===== src/rtl/operand_forward_mux.sv =====
// operand_forward_mux
//   Execute-stage operand forwarding multiplexor. Picks one of num_src
//   operand sources (source 0 = register-file read value, others = later
//   pipeline stages) under control of the hazard unit, stalls while the
//   chosen producer is not ready, and registers the operand behind a
//   valid/ready handshake. Out-of-range selects yield a zero operand and
//   raise a sticky error flag.
//
// Ports
//   clk, reset_n  : rising-edge clock, asynchronous active-low reset
//   sig_control   : source select from the hazard unit
//   src_data      : flattened sources, source k at [k*size +: size]
//   src_ready     : per-source producer-ready flags
//   in_valid      : upstream instruction present
//   in_ready      : instruction accepted this cycle
//   result        : registered forwarded operand
//   out_valid     : result holds a valid operand
//   out_ready     : downstream consumes result this cycle
//   stall_req     : combinational load-use stall request
//   sel_err       : sticky out-of-range select flag
//   err_clr       : synchronous clear of sel_err (a coincident set wins)
//   stall_cnt     : saturating count of stall cycles
module operand_forward_mux #(
    parameter int unsigned size    = 32,
    parameter int unsigned num_src = 4,
    parameter int unsigned sel_w   = 2,
    parameter int unsigned cnt_w   = 8
) (
    input  logic                      clk,
    input  logic                      reset_n,
    input  logic [sel_w-1:0]          sig_control,
    input  logic [num_src*size-1:0]   src_data,
    input  logic [num_src-1:0]        src_ready,
    input  logic                      in_valid,
    output logic                      in_ready,
    output logic [size-1:0]           result,
    output logic                      out_valid,
    input  logic                      out_ready,
    output logic                      stall_req,
    output logic                      sel_err,
    input  logic                      err_clr,
    output logic [cnt_w-1:0]          stall_cnt
);

    // One extra bit so num_src == 2^sel_w is representable.
    localparam logic [sel_w:0] NSRC = (sel_w+1)'(num_src);

    logic              sel_ok;
    logic              sel_rdy;
    logic [size-1:0]   sel_dat;
    logic              src_ok;
    logic              accept;

    logic [size-1:0]   result_q, result_d;
    logic              out_valid_q, out_valid_d;
    logic              sel_err_q, sel_err_d;
    logic [cnt_w-1:0]  stall_cnt_q, stall_cnt_d;

    // Explicit decode over legal codes only: unused codes never index past
    // the source vectors and resolve to zero data / not-ready.
    always_comb begin
        sel_rdy = 1'b0;
        sel_dat = '0;
        for (int unsigned k = 0; k < num_src; k++) begin
            if (sig_control == sel_w'(k)) begin
                sel_rdy = src_ready[k];
                sel_dat = src_data[k*size +: size];
            end
        end
    end

    always_comb begin
        sel_ok    = ({1'b0, sig_control} < NSRC);
        src_ok    = sel_ok ? sel_rdy : 1'b1;
        stall_req = in_valid & sel_ok & ~sel_rdy;
        in_ready  = src_ok & (~out_valid_q | out_ready);
        accept    = in_valid & in_ready;
    end

    always_comb begin
        result_d    = result_q;
        out_valid_d = out_valid_q;
        sel_err_d   = sel_err_q;
        stall_cnt_d = stall_cnt_q;

        if (accept) begin
            result_d    = sel_ok ? sel_dat : '0;
            out_valid_d = 1'b1;
        end else if (out_valid_q && out_ready) begin
            out_valid_d = 1'b0;
        end

        if (accept && !sel_ok) begin
            sel_err_d = 1'b1;
        end else if (err_clr) begin
            sel_err_d = 1'b0;
        end

        if (stall_req && (stall_cnt_q != '1)) begin
            stall_cnt_d = stall_cnt_q + 1'b1;
        end
    end

    always_ff @(posedge clk or negedge reset_n) begin
        if (!reset_n) begin
            result_q    <= '0;
            out_valid_q <= 1'b0;
            sel_err_q   <= 1'b0;
            stall_cnt_q <= '0;
        end else begin
            result_q    <= result_d;
            out_valid_q <= out_valid_d;
            sel_err_q   <= sel_err_d;
            stall_cnt_q <= stall_cnt_d;
        end
    end

    assign result    = result_q;
    assign out_valid = out_valid_q;
    assign sel_err   = sel_err_q;
    assign stall_cnt = stall_cnt_q;

endmodule


===== config.mk =====
export PLATFORM = ihp-sg13g2
export DESIGN_NAME = operand_forward_mux
export DESIGN_NICKNAME = d
export VERILOG_FILES = /design/src/rtl/operand_forward_mux.sv
export SDC_FILE = /design/constraint.sdc
export NUM_CORES = 1
export LEC_CHECK = 0
export ABC_AREA = 1
export BUFFER_PORTS_ARGS = -buffer_cell sg13g2_buf_4
export CAP_MARGIN = 10
export CORE_MARGIN = 18
export CORE_UTILIZATION = 40
export DETAILED_ROUTE_END_ITERATION = 6
export PLACE_DENSITY = 0.76
export SLEW_MARGIN = 5
export SYNTH_ARGS = -nofsm -noshare
export SYNTH_HDL_FRONTEND = slang
export SYNTH_SLANG_ARGS = --single-unit

===== constraint.sdc =====
create_clock -name clk -period 1.7 [get_ports clk]
set_input_delay 0.17 -clock clk [delete_from_list [all_inputs] [get_ports clk]]
set_output_delay 0.17 -clock clk [all_outputs]
set_load 0.05 [all_outputs]

; Yosys cells after proc, flatten, opt, wreduce, memory -nomap -nowiden
; Index checks and enable logic that the tools add are counted.
[word_totals]
reg_bits = 41
latchBits = 0
ram_bits = 0
rom_bits = 0
inputBits = 139
output_inout_bits = 44
wordCells = 28
memories = 0
[op_classes]
addsub = 1
multipliers = 0
div_mod_pow = 0
magnitude_cmp = 0
eq_ne = 4
n_shift = 0
n_mux = 10
bitwise = 6
reduce_logical = 4
[ops]
columns = operator, n
row1 = $mux W32, 4
row2 = $add A8 B1 Y8 const B, 1
row3 = $ne A8 B8 Y1 const B, 1
row4 = $mux W1, 6
row5 = $eq A2 B2 Y1 const B, 2
row6 = $and A1 B1 Y1, 3
row7 = $eq A2 B1 Y1 const B, 1
row8 = $logic_and A1 B1 Y1, 2
row9 = $logic_not A2 Y1, 1
row10 = $not A1 Y1, 2
row11 = $reduce_bool A2 Y1, 1
row12 = $or A1 B1 Y1, 1

; Depth between registers and ports, before layout
; Gate-level depths: netlist of run 1.
[depth]
word_depth = 8
depth_mapped = 9
ltp_nobuf = 8

; Least setup slack after synthesis of run 1
; OpenSTA, ideal clock, no wires.
[synth_timing]
path_type = register to register
startpoint = register stall_cnt_q[0], in the netlist stall_cnt[0]
endpoint = register stall_cnt_q[4], in the netlist stall_cnt[4]
setup_ns = 0.121
arrival_time_ns = 1.140
required_ns = 1.579
setup_slack_ns = 0.438
path_stages_with_launch = 7
period_less_slack_ns = 1.262
path_cell_list = dfrbpq_1 > nand2_1 > nor3_2 > nand4_1 > nand2_1 > nand2_1 > nand2_1
[synth_between]
elab_chain_cells = 2
word_cells_on_any_way = 3
[synth_rtl]
columns = item, line_no
row1 = start: declaration, 57  ; logic [cnt_w-1:0] stall_cnt_q, stall_cnt_d;
row2 = start signal: assignment, 114  ; stall_cnt_q <= stall_cnt_d;
row3 = "parallel branches: the longest is 2 deep, another holds $add A8 B1 Y8", --
; Parallel ways; which one is timed is not known.
; A chain may end at the register's enable or synchronous reset.

; Worst setup path in the final report of run 1
[layout_timing]
startpoint = input port sig_control[0]
endpoint = output port in_ready
[layout_between]
elab_chain_cells = 6
word_cells_on_any_way = 9
[layout_rtl]
columns = item, line_no
row1 = start: declaration, 31  ; input logic [sel_w-1:0] sig_control,
row2 = $logic_not A2 Y1, 65  ; if (sig_control == sel_w'(k)) begin
row3 = $mux W1 (3 in a row), 65
row4 = $mux W1 *, 65
row5 = $and A1 B1 Y1 *, 76  ; in_ready = src_ok & (~out_valid_q | out_ready);
row6 = end: declaration, 35  ; output logic in_ready,
; Mark *: on every way between the ends. The rest lies on a longest branch, timed or not.

==> results of run 1 <==
==> logic make-up (layout without fill, tap and decap cells) <==
logic type,count (synthesis),count (layout),share of synthesized area
xor+xnor,3,3,0.00991
simple gates,175,175,0.317
buf+inv,33,252,0.0504
other cells,1,1,0.00165
flops,41,41,0.457
compound gates,67,67,0.164
==> worst register-to-register path, stage by stage, from the launching register on <==
cell	delay [ps]
dfrbpq_1	240
nand2_1	140
nor3_2	180
nand4_1	120
buf_1	140
nand2_1	120
nand2_1	80
nand2_1	40
==> layer usage <==
metal	vias to the layer above	global-route usage
Metal5	-	0
Metal3	61	0.159
Metal1	1584	-
Metal2	1355	0.260
Metal4	0	0
==> worst paths after layout <==
path / startpoint / slack (ps) / to
setup / recovery: sig_control[0] / 520 / in_ready
hold / removal: reset_n / 130 / result[4]
setup reg to reg: stall_cnt[0] / 540 / stall_cnt[0]
hold reg to reg: result[28] / 300 / result[28]
max in group asynchronous: reset_n / 1060 / result[20]
min in group clk: in_valid / 150 / result[1]
==> synth_stat cells <==
cell / number / area share
inv_1: 10 / 0.012
nand4_1: 2 / 0.0050
tielo: 1 / 0.0017
nor2_1: 5 / 0.0083
nand3b_1: 1 / 0.0029
a21oi_1: 1 / 0.0021
xnor2_1: 1 / 0.0033
nand2_2: 1 / 0.0025
xor2_1: 2 / 0.0066
nand2_1: 118 / 0.19
nor3_2: 2 / 0.0074
nor2_2: 2 / 0.0050
nand2b_1: 1 / 0.0021
nor3_1: 1 / 0.0021
o21ai_1: 2 / 0.0041
buf_1: 23 / 0.038
dfrbpq_1: 41 / 0.46
a22oi_1: 64 / 0.16
nand3_1: 40 / 0.083
nor2b_1: 2 / 0.0041
==> power groups by stage <==
stage	combinational [mW]	sequential, mW	clock (mW)
detailed placement	1.23	1.72	0
global placement	1.21	1.72	0
finish	1.22	1.71	0.433
global route	1.30	1.73	0.483
floorplan	0.276	2.07	0
CTS	1.23	1.71	0.445
==> registers in the layout, indices dropped and copies added, names as in the netlist <==
name	count
result	32
out_valid	1
stall_cnt	8
==> cell type report <==
class,instances,area share
Clock buffer,9,0.0178
Multi-Input combinational cell,245,0.294
Sequential cell,41,0.273
Inverter,10,0.00741
Clock inverter,7,0.00519
Timing Repair Buffer,226,0.401
Tie cell,1,0.000988
==> flow_metrics.py, run 1 <==
metrics = {
    "setup_path": {
        "critical_path_class": "input pin to primary output",
        "critPathRequiredTime_ps": 1530,
        "cp.depth": 8,
        "worstPathCellList": "buf_4 -> nor2_2 -> nand2_1 -> nand2_1 -> nor2_1 -> nor2_2 -> buf_1 -> buf_4",
        "worstPathArrival_ps": 1010,
        "critical_path.max_fanout": 7,
        "reg2reg_depth": 7,
        "crit_slowest_cell": "nor2_2",
        "cpPeakStageDelay_ps": 160,
        "crit_family": "simple AND/OR/NAND/NOR gates",
        "endpoint_kind": "primary output",
        "critPathBufInv": 3,
        "cp-start-kind": "input pin",
    },
    "sta": {
        "tightest_slew_ps": 416,
        "finClkSkew_ps": 4.14,
        "fin_crit_sh": 0.694,
        "min_period_ps": 1180,
        "setup_ws_ps": 519,
        "rsz0062_at_grt": "no",
        "drv_slew": 0,
        "drv_fanout": 0,
        "finalSetupViolations": 0,
        "max_freq_mhz": 847,
        "hold_violations": 0,
        "setup_tns_ps": 0,
        "whs_ps": 132,
        "slew_headroom": 0.834,
    },
    "clocking": {
        "cts-buffers-inserted": 9,
        "postCtsSetupBuffers": 0,
        "cts_root_buffer": "buf_4",
        "cts_buffer_depth": 2,
        "cts_resized": 0,
        "clk_pin_slew_ps": 40,
        "clock_latency_ps": 220,
        "htreeDepth": 3,
        "cts_tree": "done",
        "cts_sinks": 41,
        "cts-hold-fix-buffers": 0,
    },
    "pwr": {
        "power_frac_clock": 0.129,
        "p_int_mw": 2.33,
        "vdd.ir_drop.worst_v": 0.00615,
        "p_sw_mw": 1.03,
        "power_mw": 3.36,
        "p_sw_frac": 0.307,
        "comb_power_share": 0.363,
        "pwr-share-seq": 0.508,
        "powerDensity_nw_per_um2": 457,
        "leakagePower_nw": 265,
    },
    "detailed_routing": {
        "antenna_left": 0,
        "metal2_length_um": 7940,
        "drtIter0Drc": 171,
        "wl_metal4_um": 383,
        "num_vias": 3000,
        "drt-total-wl_um": 14900,
        "firstDrtPassIters": 4,
        "routed_via_density": 5.57,
        "drc": 0,
        "routedWlPerCell_um": 27.6,
        "top_layer_used": "Metal4",
        "routed-wl-metal3_um": 6570,
    },
    "layout": {
        "fin_cells": 539,
        "fin_util": 0.691,
        "final_nets": 673,
        "final_cell_mix": "buf_4 (189), nand2_1 (118), a22oi_1 (64), buf_1 (45), dfrbpq_1 (41)",
        "area_delta_synth_final_pct": 67.1,
        "final_common_cell": "buf_4",
        "drive_gt1_frac": 0.362,
        "ff_latch_area_um2": 2010,
        "antenna_cells": 0,
        "multiInputGateArea_um2": 2160,
        "stdcell_area_um2": 7350,
        "nFillCells": 551,
    },
    "placement": {
        "portBuffers": 180,
        "place_hpwl_um": 12900,
        "routabilityCongestion": 0.622,
        "place_area_um2": 7180,
        "dp_cells": 523,
        "pre_cts_ws_ps": 337,
    },
    "hold_path": {
        "min_path_type": "input pin to asynchronous set/reset pin",
    },
    "floorplanning": {
        "initial_core_util": 0.414,
        "die_w_um": 141,
        "io_pins": 183,
        "rows": 27,
        "tap_cells": 0,
        "dieArea_um2": 19800,
        "coreArea_um2": 10600,
        "die_y_um": 141,
    },
    "synth": {
        "ys_seq_area_frac": 0.457,
        "syn_inst": 320,
        "synth_area_um2": 4400,
        "yosysUniqueCellTypes": 20,
        "ys_seq_elements": 41,
        "yosys_warnings": 1,
        "synth_area_per_cell_um2": 13.7,
        "synth_nets": 459,
    },
    "global_route": {
        "track_usage": 0.102,
        "grt_pass1_wl_um": 22000,
        "grt_max_degree": 9,
        "grt_pass1_vias": 3113,
        "antenna_found_initial": 0,
        "grt-ovfl-total": 0,
    },
    "flow_run": {
        "drv_cap": 0,
    },
    "status": {
        "outcome": "finished, final reports clean",
    },
}
Note: power is estimated with default switching activity, not from simulation.
==> inputs of run 2 (changes only) <==
PLACE_DENSITY = 0.79   (was 0.76)
clock period = 1 ns   (was 1.7 ns; I/O delays follow)
==> run 2 against run 1 <==
  * Cell count rose by 5.6%
  * Largest power group unchanged
  * Clock power up 75%
  * Die area did not move
  * Critical path depth fell by 1
  * Critical endpoint is now result[29]
==> flow_metrics.py, run 2 (same netlist as run 1, synthesis figures left out) <==
metrics = {
    "setup_path": {
        "cpPeakStageDelay_ps": 190,
        "cp-start-kind": "flop",
        "rrSetupSlack_ps": 50,
        "crit_slowest_cell": "dfrbpq_1",
        "critical_path_class": "flop to flop",
        "critical_path.max_fanout": 6,
        "crit_top_cell": "nand2_1",
        "endpoint_kind": "flop",
        "rr_endpoint": "result[29]",
        "critPathRequiredTime_ps": 1120,
        "critPathBufInv": 2,
        "reg2reg_depth": 7,
        "crit_family": "simple AND/OR/NAND/NOR gates",
        "r2r_start": "out_valid",
        "worstPathArrival_ps": 1070,
        "worstPathCellList": "nor2b_2 -> nor2_2 -> nand2_2 -> buf_4 -> buf_2 -> nand2_1 -> nand2_1",
    },
    "detailed_routing": {
        "routed-wl-metal3_um": 6630,
        "drtIter0Drc": 181,
        "top_layer_used": "Metal4",
        "num_vias": 3114,
        "drc": 0,
        "drt-total-wl_um": 15500,
        "wl_metal4_um": 527,
        "metal2_length_um": 8340,
        "routed_via_density": 5.47,
        "routedWlPerCell_um": 27.2,
        "firstDrtPassIters": 4,
        "antenna_left": 0,
    },
    "floorplanning": {
        "dieArea_um2": 19800,
        "die_w_um": 141,
        "io_pins": 183,
        "tap_cells": 0,
        "coreArea_um2": 10600,
        "rows": 27,
        "initial_core_util": 0.414,
        "die_y_um": 141,
    },
    "flow_run": {
        "drv_cap": 0,
    },
    "layout": {
        "antenna_cells": 0,
        "final_common_cell": "buf_4",
        "area_delta_synth_final_pct": 78.5,
        "final_nets": 703,
        "final_cell_mix": "buf_4 (193), nand2_1 (116), a22oi_1 (64), buf_1 (47), nand3_1 (40)",
        "drive_gt1_frac": 0.406,
        "largest_reg_flops": 32,
    },
    "placement": {
        "place_hpwl_um": 13100,
        "pre_cts_ws_ps": -35.8,
        "routabilityCongestion": 0.587,
        "portBuffers": 180,
    },
    "sta": {
        "setup_ws_ps": 50.9,
        "whs_ps": 61.9,
        "drv_slew": 0,
        "hold_violations": 0,
        "setup_tns_ps": 0,
        "min_period_ps": 949,
        "max_freq_mhz": 1050,
        "slew_headroom": 0.918,
        "finalSetupViolations": 0,
        "rsz0062_at_grt": "yes",
        "finClkSkew_ps": 5.37,
        "tightest_slew_ps": 206,
        "fin_crit_sh": 0.949,
        "drv_fanout": 0,
    },
    "clocking": {
        "clk_pin_slew_ps": 50,
        "cts-hold-fix-buffers": 0,
        "clock_latency_ps": 230,
        "cts_root_buffer": "buf_4",
        "htreeDepth": 3,
        "cts-buffers-inserted": 9,
        "cts_buffer_depth": 2,
        "cts_tree": "done",
        "cts_sinks": 41,
    },
    "hold_path": {
        "hold_depth": 3,
        "holdCritStartpoint": "in_valid",
        "holdPathEnd": "result[1]",
        "min_path_type": "input pin to flop",
    },
    "global_route": {
        "grt_max_degree": 9,
        "track_usage": 0.105,
        "grt_pass1_wl_um": 22800,
        "grt-ovfl-total": 0,
        "antenna_found_initial": 0,
        "grt_pass1_vias": 3229,
    },
    "status": {
        "outcome": "finished, final reports clean",
    },
    "pwr": {
        "powerDensity_nw_per_um2": 746,
        "leakagePower_nw": 244,
        "vdd.ir_drop.worst_v": 0.0111,
    },
}
run 2: cell types whose count changed in the layout (fill, tap and decap cells not counted), sizes merged:
cell,delta
buf,+30
run 2: area by class of cell:
class | count | area, um2
inverter | 10 | 54.4
sequential | 41 | 2020
tie | 1 | 7.26
timing repair buffer | 256 | 3430
clock buffer | 9 | 131
clock inverter | 7 | 38.1
fill | 525 | 2780
multi-input combinational | 245 | 2170
run 2: power breakdown:
group          internal, mW  switching [mW]  total [mW]
sequential             2.74           0.175        2.91
clock                 0.352           0.407       0.759
combinational         0.966            1.22        2.19
total                  4.06            1.80        5.86
run 2: timing repair:
item,in CTS,in global routing
endpoints found under the setup margin,1,26
pin swaps,0,5
resized for setup,1,6
setup buffers,0,9
run 2: per-layer routing:
metal,up-vias,GRT usage
Metal4,0,0.00355
Metal1,1654,-
Metal3,78,0.160
Metal2,1382,0.271
Metal5,-,0
run 2: tightest hold or removal path, delay by kind of cell:
family	cells	cell delay, ps
buf+inv	1	80
simple gates	2	90
run 2: worst max-delay path by stage:
stage,startpoint,to,slack (ps),cells past startpoint
finish,out_valid,result[29],50,7
global route,out_valid,result[0],-20,7
CTS,out_valid,in_ready,2,4
detailed placement,sig_control[0],result[9],-40,10
global placement,sig_control[0],result[9],3,10
floorplan,stall_cnt[1],stall_cnt[4],-110,6
run 2: metrics by stage:
step                cells  power, mW   util  cell area [um2]
floorplan             320       4.02      -             4410
detailed placement    545       5.12  0.713             7580
finish                569       5.86  0.738             7850
CTS                   560       5.88  0.729             7750
global placement      545       5.07  0.713             7580
global route          569       6.13  0.738             7850
